<file path="src/rtl/bitty_core_p_if.sv">
// bitty_core_p_if: instruction handshake, register readback and status bundle for bitty_core_p.
interface bitty_core_p_if #(parameter int DATA_W = 16);
    logic instr_valid, instr_ready, done, err, flag_z, flag_c;
    logic [15:0] instruction;
    logic [2:0] rd_addr;
    logic [DATA_W-1:0] rd_data, last_alu_result;
    modport master(
        output instr_valid, instruction, rd_addr,
        input instr_ready, done, err, rd_data, last_alu_result, flag_z, flag_c
    );
    modport slave(
        input instr_valid, instruction, rd_addr,
        output instr_ready, done, err, rd_data, last_alu_result, flag_z, flag_c
    );
endinterface

</file>
<file path="src/rtl/bitty_core_p.sv">
// bitty_core_p: four-cycle IDLE/FETCH/EXEC/WB bitty core over a parametrised register file.
// Define BITTY_CORE_FLAGS_EN to build the zero/carry flag registers; otherwise the flags are tied low.
module bitty_core_p #(
    parameter int DATA_W = 16,
    parameter int NUM_REGS = 8
) (
    input logic clk,
    input logic reset,
    bitty_core_p_if.slave bus
);
    localparam int RW = $clog2(NUM_REGS);
    localparam int SW = $clog2(DATA_W);
    localparam logic [3:0] NR = 4'(NUM_REGS);
`ifdef BITTY_CORE_FLAGS_EN
    localparam int XW = DATA_W + 1;
`else
    localparam int XW = DATA_W;
`endif
    localparam logic [1:0] IDLE = 2'd0, FETCH = 2'd1, EXEC = 2'd2, WB = 2'd3;

    logic [1:0] state_q, state_d;
    logic [15:0] inst_q;
    logic [DATA_W-1:0] s_q, c_q, b, regs_q [NUM_REGS];
    logic [XW-1:0] alu_x;
    logic err_q, legal, accept;
    logic [RW-1:0] rx, ry;

    assign legal = !bus.instruction[1] && {1'b0, bus.instruction[15:13]} < NR &&
                   (bus.instruction[0] || {1'b0, bus.instruction[12:10]} < NR);
    assign accept = state_q == IDLE && bus.instr_valid && legal;
    assign rx = inst_q[13 +: RW];
    assign ry = inst_q[10 +: RW];
    assign b = inst_q[1:0] == 2'b01 ? DATA_W'(inst_q[12:5]) : regs_q[ry];

    assign state_d = state_q == IDLE  ? (accept ? FETCH : IDLE) :
                     state_q == FETCH ? EXEC :
                     state_q == EXEC  ? WB : IDLE;

    // The extra top bit (when flags are built) carries add carry-out / sub borrow; other ops leave it 0.
    always_comb begin
        alu_x = '0;
        case (inst_q[4:2])
            3'd0: alu_x = XW'(s_q) + XW'(b);
            3'd1: alu_x = XW'(s_q) - XW'(b);
            3'd2: alu_x = XW'(s_q & b);
            3'd3: alu_x = XW'(s_q | b);
            3'd4: alu_x = XW'(s_q ^ b);
            3'd5: alu_x = XW'(s_q << b[SW-1:0]);
            3'd6: alu_x = XW'(s_q >> b[SW-1:0]);
            default: alu_x = s_q == b ? '0 : s_q > b ? XW'(1) : XW'(2);
        endcase
    end

    always_ff @(posedge clk) begin
        if (reset) begin
            state_q <= IDLE;
            inst_q <= '0;
            s_q <= '0;
            c_q <= '0;
            err_q <= 1'b0;
            for (int i = 0; i < NUM_REGS; i++) regs_q[i] <= '0;
        end else begin
            state_q <= state_d;
            err_q <= state_q == IDLE && bus.instr_valid && !legal;
            if (accept) inst_q <= bus.instruction;
            if (state_q == FETCH) s_q <= regs_q[rx];
            if (state_q == EXEC) c_q <= alu_x[DATA_W-1:0];
            if (state_q == WB) regs_q[rx] <= c_q;
        end
    end

`ifdef BITTY_CORE_FLAGS_EN
    logic fz_q, fc_q;
    always_ff @(posedge clk) begin
        if (reset) {fz_q, fc_q} <= 2'b00;
        else if (state_q == EXEC) {fz_q, fc_q} <= {alu_x[DATA_W-1:0] == '0, alu_x[DATA_W]};
    end
    assign bus.flag_z = fz_q;
    assign bus.flag_c = fc_q;
`else
    assign bus.flag_z = 1'b0;
    assign bus.flag_c = 1'b0;
`endif

    assign bus.instr_ready = state_q == IDLE;
    assign bus.done = state_q == WB;
    assign bus.err = err_q;
    assign bus.last_alu_result = c_q;
    assign bus.rd_data = {1'b0, bus.rd_addr} < NR ? regs_q[bus.rd_addr[RW-1:0]] : '0;
endmodule

</file>
<file path="src/flat_wrapper.sv">
// flat-port wrapper written by rule: the top's interface ports become plain ports
module bitty_core_p_flat 
#(
    parameter int DATA_W = 16,
    parameter int NUM_REGS = 8
)
  (clk, reset, bus_instr_valid, bus_instruction, bus_rd_addr, bus_instr_ready, bus_done, bus_err, bus_rd_data, bus_last_alu_result, bus_flag_z, bus_flag_c);
  bitty_core_p_if #(.DATA_W(DATA_W)) bus_i ();
  input logic clk;
  input logic reset;
  input wire logic [$bits(bus_i.instr_valid)-1:0] bus_instr_valid;
  input wire logic [$bits(bus_i.instruction)-1:0] bus_instruction;
  input wire logic [$bits(bus_i.rd_addr)-1:0] bus_rd_addr;
  output wire logic [$bits(bus_i.instr_ready)-1:0] bus_instr_ready;
  output wire logic [$bits(bus_i.done)-1:0] bus_done;
  output wire logic [$bits(bus_i.err)-1:0] bus_err;
  output wire logic [$bits(bus_i.rd_data)-1:0] bus_rd_data;
  output wire logic [$bits(bus_i.last_alu_result)-1:0] bus_last_alu_result;
  output wire logic [$bits(bus_i.flag_z)-1:0] bus_flag_z;
  output wire logic [$bits(bus_i.flag_c)-1:0] bus_flag_c;
  assign bus_i.instr_valid = bus_instr_valid;
  assign bus_i.instruction = bus_instruction;
  assign bus_i.rd_addr = bus_rd_addr;
  assign bus_instr_ready = bus_i.instr_ready;
  assign bus_done = bus_i.done;
  assign bus_err = bus_i.err;
  assign bus_rd_data = bus_i.rd_data;
  assign bus_last_alu_result = bus_i.last_alu_result;
  assign bus_flag_z = bus_i.flag_z;
  assign bus_flag_c = bus_i.flag_c;
  bitty_core_p #(.DATA_W(DATA_W), .NUM_REGS(NUM_REGS)) u_core (.clk(clk), .reset(reset), .bus(bus_i));
endmodule
</file>
<file path="config.mk">
export PLATFORM = asap7
export DESIGN_NAME = bitty_core_p_flat
export DESIGN_NICKNAME = d
export VERILOG_FILES = /design/src/rtl/bitty_core_p_if.sv /design/src/rtl/bitty_core_p.sv /design/src/flat_wrapper.sv
export SDC_FILE = /design/constraint.sdc
export NUM_CORES = 1
export LEC_CHECK = 0
export BUFFER_PORTS_ARGS = -buffer_cell BUFx2_ASAP7_75t_R
export CORE_AREA = 1 1 28.4 28.6
export CORNER = BC
export CTS_CLUSTER_SIZE = 14
export DETAILED_ROUTE_END_ITERATION = 7
export DIE_AREA = 0 0 29.4 29.6
export REMOVE_ABC_BUFFERS = 1
export SLEW_MARGIN = 30
export SYNTH_ARGS = -nofsm -noshare
export SYNTH_HDL_FRONTEND = slang
export SYNTH_SLANG_ARGS = --single-unit
</file>
<file path="constraint.sdc">
# times in ps, capacitances in fF
create_clock -name clk -period 1030 [get_ports clk]
set_input_delay 103 -clock clk [delete_from_list [all_inputs] [get_ports clk]]
set_output_delay 103 -clock clk [all_outputs]
set_load 5 [all_outputs]
</file>
==> results of run 1 <==
worst max-delay path, delay by kind of cell, from the launching register on:
| family | cells | cell delay [ps] |
|---|---|---|
| AOI/OAI and AO/OA | 6 | 179 |
| DFF | 1 | 127 |
| and+or+nand+nor | 3 | 97 |
| buffers and inverters | 2 | 93 |
| adders and majority gates | 3 | 84 |
final cells by class:
class | instances | area, sq um
fillers | 3416 | 515
multi-input cells | 1410 | 149
flip-flops and latches | 182 | 53.1
well taps | 253 | 7.38
inverters | 146 | 6.43
clock buffers | 21 | 6.37
repair buffers | 65 | 5.88
clock inverters | 11 | 1.87
tie cells | 2 | 0.0875
path summary, 6_finish.rpt:
path / from / slack, ps / cells after the start / endpoint
worst min register to register: u_core.regs_q[3][13] / 44 / 2 / u_core.regs_q[3][13]
worst max-delay path: flop / 403 / 14 / u_core.bus.last_alu_result[0]
worst min-delay path: u_core.regs_q[3][13] / 44 / 2 / u_core.regs_q[3][13]
worst max register to register: flop / 403 / 14 / u_core.bus.last_alu_result[0]
state kept, by name (all words and copies together), names as in the netlist, named ones only:
signal and flops:
u_core.bus.err 1, u_core.bus.last_alu_result 16, u_core.inst_q 16, u_core.regs_q 128, u_core.s_q 16, u_core.state_q 2
stage by stage:
stage	instance area [sq um]	utilization, %	setup slack (ps)	total power (W)
final	230	30.9	403	0.000903
after global routing	230	30.9	391	0.000923
after CTS	229	30.7	416	0.000900
after detailed placement	221	29.6	422	0.000586
after global placement	221	29.6	426	0.000584
after floorplan	209	-	381	0.000534
layer usage:
| metal | track usage (%) | part of all wire (%) | wire (microns) | vias up |
|---|---|---|---|---|
| M7 | 0 | 0 | 0 | - |
| M6 | 0 | 0 | 0 | 0 |
| M5 | 1.80 | 2.2 | 150 | 2 |
| M4 | 2.67 | 11 | 791 | 130 |
| M3 | 19.1 | 49 | 3390 | 1522 |
| M2 | 22.0 | 38 | 2620 | 10400 |
| M1 | - | - | - | 6601 |
kinds of logic after synthesis:
| kind of cell | Yosys count | synth area share (%) |
|---|---|---|
| AOI/OAI and AO/OA | 700 | 36.8 |
| xor gates and xnor gates | 41 | 2.97 |
| adders and majority gates | 36 | 2.19 |
| buffers and inverters | 323 | 8.83 |
| DFF | 182 | 23.9 |
| other | 1 | 0.0197 |
| and+or+nand+nor | 633 | 25.3 |
placed cells by master (no fill, tap or decap), types with 3 or more instances in the layout:
master and instances:
OR3x1 222, OR5x1 3, AO32x1 9, OA31x2 12
AND3x1 38, OA211x2 175, AO21x1 135, OAI21x1 149
NOR2x1 66, BUFx3 5, BUFx16f 20, AOI221x1 11
OA22x2 20, DFFHQNx1 181, MAJx2 34, OR2x2 30
NAND2x1 174, OA221x2 3, NOR3x1 3, OR4x1 10
AOI211x1 14, AO221x1 9, AOI21x1 26, AOI22x1 6
BUFx2 56, INVx5 5, INVx2 3, AND2x2 75
INVx1 143, XNOR2x2 33, XOR2x2 7, AO31x2 8
AND4x1 10, OA21x2 115
power groups by stage:
stage,registers [W],logic [W],clock network (W)
CTS,0.000300,0.000278,0.000322
detailed placement,0.000308,0.000278,0
floorplan,0.000304,0.000229,0
finish,0.000298,0.000286,0.000320
global route,0.000298,0.000293,0.000331
global placement,0.000308,0.000276,0
==> summary.txt, run 1 <==
Power and ir drop
  • Leak pwr: ~160 nW
  • Sequential fraction of design power: 33.0%
  • Clock power share: 35.4%
  • Switching part of the total power: 34.3%
  • Combinational share of power: 31.6%
  • Sw Pwr: approximately 0.00031 W
  • Worst IR drop on VDD: around 2.2 mV
  • Int Pwr: 0.000593 W
  • Power Density: approximately 3900 mW/mm^2

Placement
  • GPL Wtd Cong: just over 0.6
  • Placed cell count: 2,054
  • Post-DP HPWL: roughly 4800 microns
  • Port buffer count: 56

Clock tree
  • Worst skew pair latency: approximately 66 ps
  • Clock-pin slew on the worst setup and hold paths: about 12 ps
  • CTS root buf: BUFx8
  • Max clock buf depth: 2
  • H-tree depth: 4
  • CTS tree: done
  • CTS Sinks: between 150 and 200
  • # hold bufs at CTS: 0
  • Post-CTS setup buffers: 0
  • Post-CTS resize count: 0
  • Cts bufs inserted: 17

Yosys
  • Dominant cell by count in the synthesized netlist: OR3x1
  • Synth area leaders: DFFHQNx1, OA211x2, OR3x1
  • Synth warnings: 1
  • Post-synth ARST share: 0%
  • Yosys reg bits: 182
  • Synth area leader: DFFHQNx1
  • Sequential area share after synthesis: 23.9%
  • Synth Flop Type: DFFHQNx1
  • Synth Instances: 1,916
  • Top-area cell type share of the netlist area: 23.9%
  • Syn Std Cell Area: around 220 sq um
  • List of most frequent post-synthesis cells: OR3x1, DFFHQNx1, OA211x2, NAND2x1, BUFx2
  • Mean area per synthesized cell: 0.116 sq um
  • Post-synth cell types: 43

Drt
  • DR iter-0 viols: between 400 and 500
  • Routed wire per std cell: around 3.3 microns
  • Vias post-DR: 18,700
  • Final wirelength: 6950 microns
  • Antenna-violating nets left: 0
  • TritonRoute pass-1 iters: 4
  • Vias/cell: just under 9
  • DR DRC count: 0

Timing
  • Fin crit period: between 600 and 700 ps
  • Final hold slack: between 40 and 50 ps
  • Endpoints failing setup: 0
  • Pins Over Slew Limit: 0
  • Setup TNS: 0 ps
  • Worst-margin pin slew: approximately 220 ps
  • Relative slew slack: a little under a third
  • RSZ-0062 raised after global routing: no
  • Final Hold Fails: 0
  • Worst Skew: 9.28 ps
  • Fmax: between 1.5 and 2 GHz
  • Crit share post-route: between 60% and 70%

Die
  • Initial Utilization: 29.8%
  • Top Ports: 59
  • Die height: 29.6 microns
  • Die Width: ~29 microns
  • Core area: between 700 and 800 sq um
  • Rows: 101
  • Die Area: just under 900 sq um

Global routing
  • First-pass GRT wire length: slightly below 10,000 microns
  • GR Overflow Total: 0
  • Total Routing Usage GR: a little under a tenth
  • Via count of the first global-routing pass: about 16,000
  • Largest net degree at the start of global routing: about 80

Run
  • Maxcap violations: 0

Worst setup path
  • CP max stage cell: DFFHQNx1
  • Worst path max stage delay: roughly 130 ps
  • Worst Path Arrival: approximately 670 ps
  • Crit path max fanout: 37
  • Crit path kind: flop to flop
  • Req. time, crit path: between 1000 and 1500 ps
  • Worst-path cell chain: NOR2x1, OA211x2, NOR2x1, AO31x2, INVx2, FAx1, INVx1, MAJx2, MAJx2, OA221x2, OA21x2, OA211x2, OR3x1, AOI221x1
  • CP startpoint kind: flop
  • Worst setup EP type: flop

Final layout
  • Ant. Diodes: 0
  • NumNets Final: ~1,800
  • Fin cells: roughly 2,100
  • Area delta synth->final: 3.77%
  • Share of layout cells above drive strength 1: between 30% and 40%

Hold path
  • HP Class: flop to flop

Run status
  • Outcome: finished, final reports clean
No activity file was read; power rests on OpenSTA's default activity.
==> run 2: changes to the inputs <==
--- a/config.mk
+++ b/config.mk
@@ -5,6 +5,7 @@
 export SDC_FILE = /design/constraint.sdc
 export NUM_CORES = 1
 export LEC_CHECK = 0
+export ABC_AREA = 1
 export BUFFER_PORTS_ARGS = -buffer_cell BUFx2_ASAP7_75t_R
 export CORE_AREA = 1 1 28.4 28.6
 export CORNER = BC
==> constraint.sdc (replaced) <==
# times in ps, capacitances in fF
create_clock -name clk -period 520 [get_ports clk]
set_input_delay 52 -clock clk [delete_from_list [all_inputs] [get_ports clk]]
set_output_delay 52 -clock clk [all_outputs]
set_load 5 [all_outputs]
==> run 2 against run 1 <==
Net effect: register-to-register slack got worse by 290 ps; combinational power increased by 130%; worst hold slack got worse by 39 ps; synthesized cell count increased by 4.7%; global-route usage increased by 0.18 points; non-clock buffer count increased by 11; clock power increased by 99%; cell count increased by 6.8%; via count about the same; area after synthesis increased by 0.41%; clock-buffer cell count increased by 2; largest cell class unchanged; largest power group is now combinational cells.
==> summary.txt, run 2 <==
Power and ir drop
  • Combinational share of power: 34.9% (+3.3 points)
  • Clock power share: 34.4% (-1.0 points)
  • Sequential fraction of design power: 30.7% (-2.3 points)
  • Switching part of the total power: 38.3% (+4.0 points)
  • Leak pwr: 145 nW (-7.4%)
  • Power Density: 7950 mW/mm^2 (+100%)
  • Int Pwr: 0.00114 W (+93%)
  • Worst IR drop on VDD: 2.83 mV (+26%)
  • Sw Pwr: 0.000710 W (+130%)

Global routing
  • Largest net degree at the start of global routing: 77 (-6.1%)
  • First-pass GRT wire length: 10,100 microns (+2.3%)
  • Via count of the first global-routing pass: 16,200 (+3.8%)
  • GR Overflow Total: 0 (unchanged)
  • Total Routing Usage GR: 9.55% (+0.18 points)
  • M4 Use GR: 2.71% (+0.040 points)
  • Busiest layer in global routing: M2
  • Routing usage on M3: 19.8% (+0.73 points)
  • Grt M2 use: 21.9% (-0.067 points)

Placement
  • Post-DP HPWL: 4780 microns (-0.68%)
  • GPL Wtd Cong: 0.610 (+0.15%)
  • Placed cell count: 2,200 (+7.1%)
  • Port buffer count: 56 (unchanged)

Clock tree
  • Cts bufs inserted: 17 (unchanged)
  • Max clock buf depth: 2 (unchanged)
  • Post-CTS resize count: 0 (unchanged)
  • CTS tree: done
  • Worst skew pair latency: 65 ps (about the same)
  • Post-CTS setup buffers: 0 (unchanged)
  • H-tree depth: 4 (unchanged)
  • CTS Sinks: 182 (unchanged)
  • CTS root buf: BUFx8
  • Clock-pin slew on the worst setup and hold paths: 12 ps (about the same)
  • # hold bufs at CTS: 1 (+1)

Worst setup path
  • Worst path max stage delay: 52 ps (-75 ps)
  • CP max stage cell: INVx3
  • Worst Path Arrival: 452 ps (-220 ps)
  • Worst setup EP type: flop
  • Crit path kind: flop to flop
  • Req. time, crit path: 570 ps (-505 ps)
  • Reg2Reg Depth: 14 (unchanged)
  • CP startpoint kind: flop
  • Reg2reg end: u_core.bus.last_alu_result[0]
  • CP Buf/Inv Count: 3 (+1)
  • Worst-path cell chain: INVx3, NOR2x1, OAI21x1, INVx1, OAI21x1, OAI21x1, BUFx3, NOR2x1, NOR2x1, OAI21x1, AND2x2, OA21x2, NOR3x1, AOI21x1
  • Flop2flop setup slack: 118 ps (-286 ps)
  • Crit path max fanout: 52 (+41%)
  • Most used cell, CP: OAI21x1
  • CP top delay family: simple AND/OR/NAND/NOR gates

Die
  • Top Ports: 59 (unchanged)
  • Core area: 745 sq um (unchanged)
  • Die height: 29.6 microns (unchanged)
  • Initial Utilization: 29.9% (+0.12 points)
  • Rows: 101 (unchanged)
  • Die Area: 870 sq um (unchanged)
  • Die Width: 29.4 microns (unchanged)

Final layout
  • Multi-input gate area: 146 sq um (-1.9%)
  • Most frequent cells in the layout: AO21x1, INVx1, NAND2x1
  • Area delta synth->final: 4.71%
  • Register area: 53.1 sq um (unchanged)
  • NumNets Final: 1,991 (+7.7%)
  • Fin util: 31.3% (+0.41 points)
  • Top reg by flops: u_core.regs_q
  • Filler cell count: 3,490 (+2.2%)
  • Share of layout cells above drive strength 1: 15.5% (-18 points)
  • Commonest non-fill, non-tap cell in the layout: AO21x1
  • Ant. Diodes: 0 (unchanged)
  • Max reg flops: 128 (unchanged)
  • Fin cells: 2,233 (+6.8%)

Yosys
  • List of most frequent post-synthesis cells: AO21x1, INVx1, NAND2x1, DFFHQNx1, AOI21x1
  • Post-synth ARST share: 0% (unchanged)
  • Synth Instances: 2,006 (+4.7%)
  • Yosys reg bits: 182 (unchanged)
  • Synth area leaders: DFFHQNx1, AO21x1, AOI21x1
  • Syn Std Cell Area: 223 sq um (+0.41%)
  • Synth area leader: DFFHQNx1
  • Mean area per synthesized cell: 0.111 sq um (-4.1%)
  • Dominant cell by count in the synthesized netlist: AO21x1
  • Post-synth cell types: 36 (-16%)
  • Top-area cell type share of the netlist area: 23.8% (-0.098 points)
  • Sequential area share after synthesis: 23.8% (-0.098 points)
  • Synth warnings: 1 (unchanged)
  • Synth Flop Type: DFFHQNx1

Hold path
  • HP Start: bus_instruction[13]
  • Hold depth: 2 (unchanged)
  • Hold EP: u_core.inst_q[13]
  • HP Class: input pin to flop

Drt
  • TritonRoute pass-1 iters: 4 (unchanged)
  • DR DRC count: 0 (unchanged)
  • DR iter-0 viols: 330 (-23%)
  • Antenna-violating nets left: 0 (unchanged)
  • Vias/cell: 8.36 (-6.4%)
  • Final wirelength: 6970 microns (+0.22%)
  • Routed wire per std cell: 3.12 microns (-6.2%)
  • Vias post-DR: 18,700 (+0.021%)

Timing
  • Crit share post-route: 77.3% (+17 points)
  • Fin crit period: 402 ps (-224 ps)
  • Worst-margin pin slew: 192 ps (-28.3 ps)
  • Endpoints failing setup: 0 (unchanged)
  • Fmax: 2.49 GHz (+56%)
  • Final Hold Fails: 0 (unchanged)
  • Setup TNS: 0 ps (unchanged)
  • Relative slew slack: 39.9% (+8.8 points)
  • Worst Skew: 6.93 ps (-2.35 ps)
  • Pins Over Slew Limit: 0 (unchanged)
  • RSZ-0062 raised after global routing: no

Run status
  • Outcome: finished, final reports clean

Run
  • Maxcap violations: 0 (unchanged)
## run 2: changes by cell type after synthesis, sizes merged, moves of 78 or more
cell	change
AO22	+78
NOR2	+80
AO21	+205
AOI21	+154
INV	+130
OR3	-222
OA211	-168
## run 2: final cells by class
cell class,instances,share of cell area (%)
multi-input combinational,1412,62.7
sequential,182,22.7
inverter,276,5.23
tap,253,3.16
clock buffer,23,2.90
timing repair buffer,76,2.54
clock inverter,9,0.643
tie,2,0.0375
## run 2: power groups by stage
stage / sequential, W / combinational (W) / clock [W]
5_1_grt: 0.000570 / 0.000669 / 0.000656
6_report: 0.000570 / 0.000647 / 0.000638
3_5_place_dp: 0.000585 / 0.000640 / 0
4_1_cts: 0.000570 / 0.000641 / 0.000639
3_3_place_gp: 0.000585 / 0.000636 / 0
2_1_floorplan: 0.000594 / 0.000523 / 0
## run 2: worst max path at each step
stage,start,to,cells after the start
2_1_floorplan,flop,u_core.bus.last_alu_result[7],12
3_3_place_gp,flop,u_core.bus.last_alu_result[13],17
3_5_place_dp,flop,u_core.bus.last_alu_result[13],17
4_1_cts,flop,u_core.bus.last_alu_result[14],16
5_1_grt,flop,u_core.bus.last_alu_result[0],14
6_report,flop,u_core.bus.last_alu_result[0],14
## run 2: metal layers
metal	up-vias	routed length [microns]
M1	6790	-
M2	10400	2590
M3	1375	3450
M4	148	773
M5	0	159
M6	0	0
M7	-	0
## run 2: worst register-to-register path, stage by stage (launching register included)
cell and delay, ps:
DFFHQNx2 47, INVx3 52, NOR2x1 38, OAI21x1 16
INVx1 11, OAI21x1 12, OAI21x1 12, BUFx3 35
NOR2x1 65, NOR2x1 18, OAI21x1 14, AND2x2 21
OA21x2 19, NOR3x1 15, AOI21x1 15
## run 2: cell families after synthesis
group	count (synthesis)	share of synthesized area, %
AOI/OAI and AO/OA	911	44.1
adders and majority gates	10	0.654
xor gates and xnor gates	20	1.44
other	1	0.0196
and+or+nand+nor	471	19.5
buffers and inverters	411	10.5
DFF	182	23.8
## run 2: through the flow
| stage | setup slack (ps) | hold slack [ps] | power, W | instance area (sq um) |
|---|---|---|---|---|
| after floorplan | -218 | 44.0 | 0.00112 | 212 |
| after global placement | 131 | 45.5 | 0.00122 | 225 |
| after detailed placement | 134 | 45.5 | 0.00123 | 225 |
| after CTS | 133 | 0.377 | 0.00185 | 233 |
| after global routing | 115 | 0.371 | 0.00190 | 233 |
| final | 118 | 4.12 | 0.00186 | 233 |
==> run 3: changes to the inputs <==
==> constraint.sdc (replaced) <==
# times in ps, capacitances in fF
create_clock -name clk -period 385 [get_ports clk]
set_input_delay 38.5 -clock clk [delete_from_list [all_inputs] [get_ports clk]]
set_output_delay 38.5 -clock clk [all_outputs]
set_load 5 [all_outputs]
==> run 3 against run 2 <==
Net effect: combinational power up 38%; cell area grew 1.8%; sequential power grew 35%; wire length is 1.1% higher; sequential share of layout area fell by 0.40 points; critical path depth is 2 higher; die area is the same.
==> summary.txt, run 3 (synthesis gave the netlist of run 2 again) <==
Placement
  • Pre-CTS setup slack: 45.1 ps (-88.4 ps)
  • GPL Wtd Cong: 0.617 (+1.1%)
  • Port buffer count: 56 (unchanged)
  • Placed cell count: 2,214 (+0.64%)
  • Post-DP HPWL: 4820 microns (+0.79%)

Hold path
  • Hold EP: u_core.inst_q[8]
  • HP Class: input pin to flop
  • Hold depth: 3 (+1)
  • HP Start: bus_instruction[8]

Global routing
  • Largest net degree at the start of global routing: 77 (unchanged)
  • GR Overflow Total: 0 (unchanged)
  • First-pass GRT wire length: 10,000 microns (-0.29%)
  • Via count of the first global-routing pass: 16,200 (unchanged)
  • Total Routing Usage GR: 9.55% (about the same)

Drt
  • Wl on M2: 2600 microns (+0.50%)
  • Final wirelength: 7050 microns (+1.1%)
  • Routed wire per std cell: 3.09 microns (-0.86%)
  • M3 routed WL: 3460 microns (+0.29%)
  • M4 WL: 870 microns (+13%)
  • DR DRC count: 0 (unchanged)
  • DR iter-0 viols: 360 (+9.1%)
  • Vias/cell: 8.42 (+0.71%)
  • Antenna-violating nets left: 0 (unchanged)
  • TritonRoute pass-1 iters: 4 (unchanged)
  • Vias post-DR: 19,200 (+2.7%)

Die
  • Die Area: 870 sq um (unchanged)
  • Die height: 29.6 microns (unchanged)
  • Top Ports: 59 (unchanged)
  • Initial Utilization: 29.9% (unchanged)
  • Die Width: 29.4 microns (unchanged)
  • Core area: 745 sq um (unchanged)
  • Rows: 101 (unchanged)

Worst setup path
  • Reg2reg end: u_core.bus.last_alu_result[1]
  • Worst setup EP type: flop
  • Flop2flop setup slack: 13 ps (-105 ps)
  • Worst-path cell chain: BUFx3, INVx3, BUFx6f, OA21x2, OAI21x1, NAND2x1, INVx1, OAI21x1, NAND2x1, NAND2x1, NOR2x1, AND2x2, AND2x2, NOR2x1, NAND2x1, AOI21x1
  • Crit path kind: flop to flop
  • Reg2Reg Depth: 16 (+2)
  • Worst Path Arrival: 419 ps (-33 ps)
  • CP startpoint kind: flop
  • Req. time, crit path: 432 ps (-138 ps)
  • Crit path max fanout: 15 (-71%)
  • Worst path max stage delay: 55 ps (+2 ps)
  • CP max stage cell: DFFHQNx2
  • Most used cell, CP: NAND2x1

Timing
  • Crit share post-route: 96.6% (+19 points)
  • Worst Skew: 13.9 ps (+6.94 ps)
  • Relative slew slack: 43.2% (+3.3 points)
  • Endpoints failing setup: 0 (unchanged)
  • Worst Slack Setup Final: 13.1 ps (-105 ps)
  • Worst-margin pin slew: 182 ps (-10.5 ps)
  • RSZ-0062 raised after global routing: no
  • Fin crit period: 372 ps (-30.3 ps)
  • Fmax: 2.69 GHz (+8.1%)
  • Setup TNS: 0 ps (unchanged)
  • Pins Over Slew Limit: 0 (unchanged)
  • Final Hold Fails: 0 (unchanged)

Clock tree
  • Worst skew pair latency: 70 ps (+5 ps)
  • Max clock buf depth: 2 (unchanged)
  • CTS Sinks: 182 (unchanged)
  • Clock-pin slew on the worst setup and hold paths: 13 ps (about the same)
  • CTS root buf: BUFx8
  • H-tree depth: 4 (unchanged)
  • Cts bufs inserted: 17 (unchanged)
  • CTS tree: done

Final layout
  • Commonest non-fill, non-tap cell in the layout: AO21x1
  • Fin cells: 2,278 (+2.0%)
  • Ant. Diodes: 0 (unchanged)
  • Top reg by flops: u_core.regs_q
  • Fin util: 31.9% (+0.56 points)
  • Area delta synth->final: 6.58%
  • Filler cell count: 3,481 (-0.26%)
  • Max reg flops: 128 (unchanged)
  • NumNets Final: 2,036 (+2.3%)
  • Most frequent cells in the layout: AO21x1, INVx1, NAND2x1
  • Share of layout cells above drive strength 1: 17.3% (+1.9 points)

Power and ir drop
  • Power Density: 10,700 mW/mm^2 (+35%)
  • Leak pwr: 150 nW (+3.5%)
  • Worst IR drop on VDD: 4.03 mV (+43%)

Run
  • Maxcap violations: 0 (unchanged)

Run status
  • Outcome: finished, final reports clean
## run 3: cell count changes in the layout (fill, tap and decap cells not counted), sizes merged
cell	before	now
BUF	99	148
CKINVDC	3	0
INV	282	281
## run 3: routing by layer
layer	share of wire, %	up-vias	global-route usage, %
M1	-	6880	-
M2	37	10600	22.3
M3	49	1549	19.6
M4	12	134	2.88
M5	1.7	0	1.49
M6	0	0	0
M7	0	-	0
## run 3: worst max-delay path, delay by kind of cell, from the launching register on
kind                   cells  cell delay, ps
buffers and inverters      4              80
AOI/OAI and AO/OA          4              56
DFF                        1              55
and+or+nand+nor            8             147
## run 3: how the worst max path moves through the flow
stage,slack (ps),cells past startpoint,startpoint,end
2_1_floorplan,-353,12,flop,u_core.bus.last_alu_result[7]
4_1_cts,38,17,flop,u_core.bus.last_alu_result[15]
3_3_place_gp,44,17,flop,u_core.bus.last_alu_result[15]
3_5_place_dp,45,17,flop,u_core.bus.last_alu_result[15]
5_1_grt,4,17,flop,u_core.bus.last_alu_result[15]
6_report,13,16,flop,u_core.bus.last_alu_result[1]
## run 3: metrics by stage
step	power [W]	area, sq um	hold slack [ps]
after floorplan	0.00151	212	35.2
after global placement	0.00166	227	45.5
after detailed placement	0.00166	227	45.4
after CTS	0.00253	236	0.896
after global routing	0.00260	238	1.40
final	0.00255	238	1.30
## run 3: area by class of cell
| class | count | area (sq um) | share of cell area [%] |
|---|---|---|---|
| repair buffers | 121 | 10.4 | 4.39 |
| flip-flops and latches | 182 | 53.1 | 22.3 |
| tie cells | 2 | 0.0875 | 0.0368 |
| clock inverters | 5 | 0.510 | 0.215 |
| clock buffers | 27 | 7.38 | 3.11 |
| inverters | 276 | 12.2 | 5.14 |
| well taps | 253 | 7.38 | 3.11 |
| multi-input cells | 1412 | 147 | 61.7 |
## run 3: where the power goes
group	leakage (nW)	switching, W	internal (W)
logic	113	0.000595	0.000298
clock network	7.72	0.000327	0.000556
registers	30.0	0.0000282	0.000742
## run 3: what timing repair did
action | in CTS | in global routing
hold buffers | 19 | 8
setup buffers | 0 | 4
hold endpoints to repair | 19 | 8
setup endpoints to repair | 0 | 2
resized for setup | 0 | 1
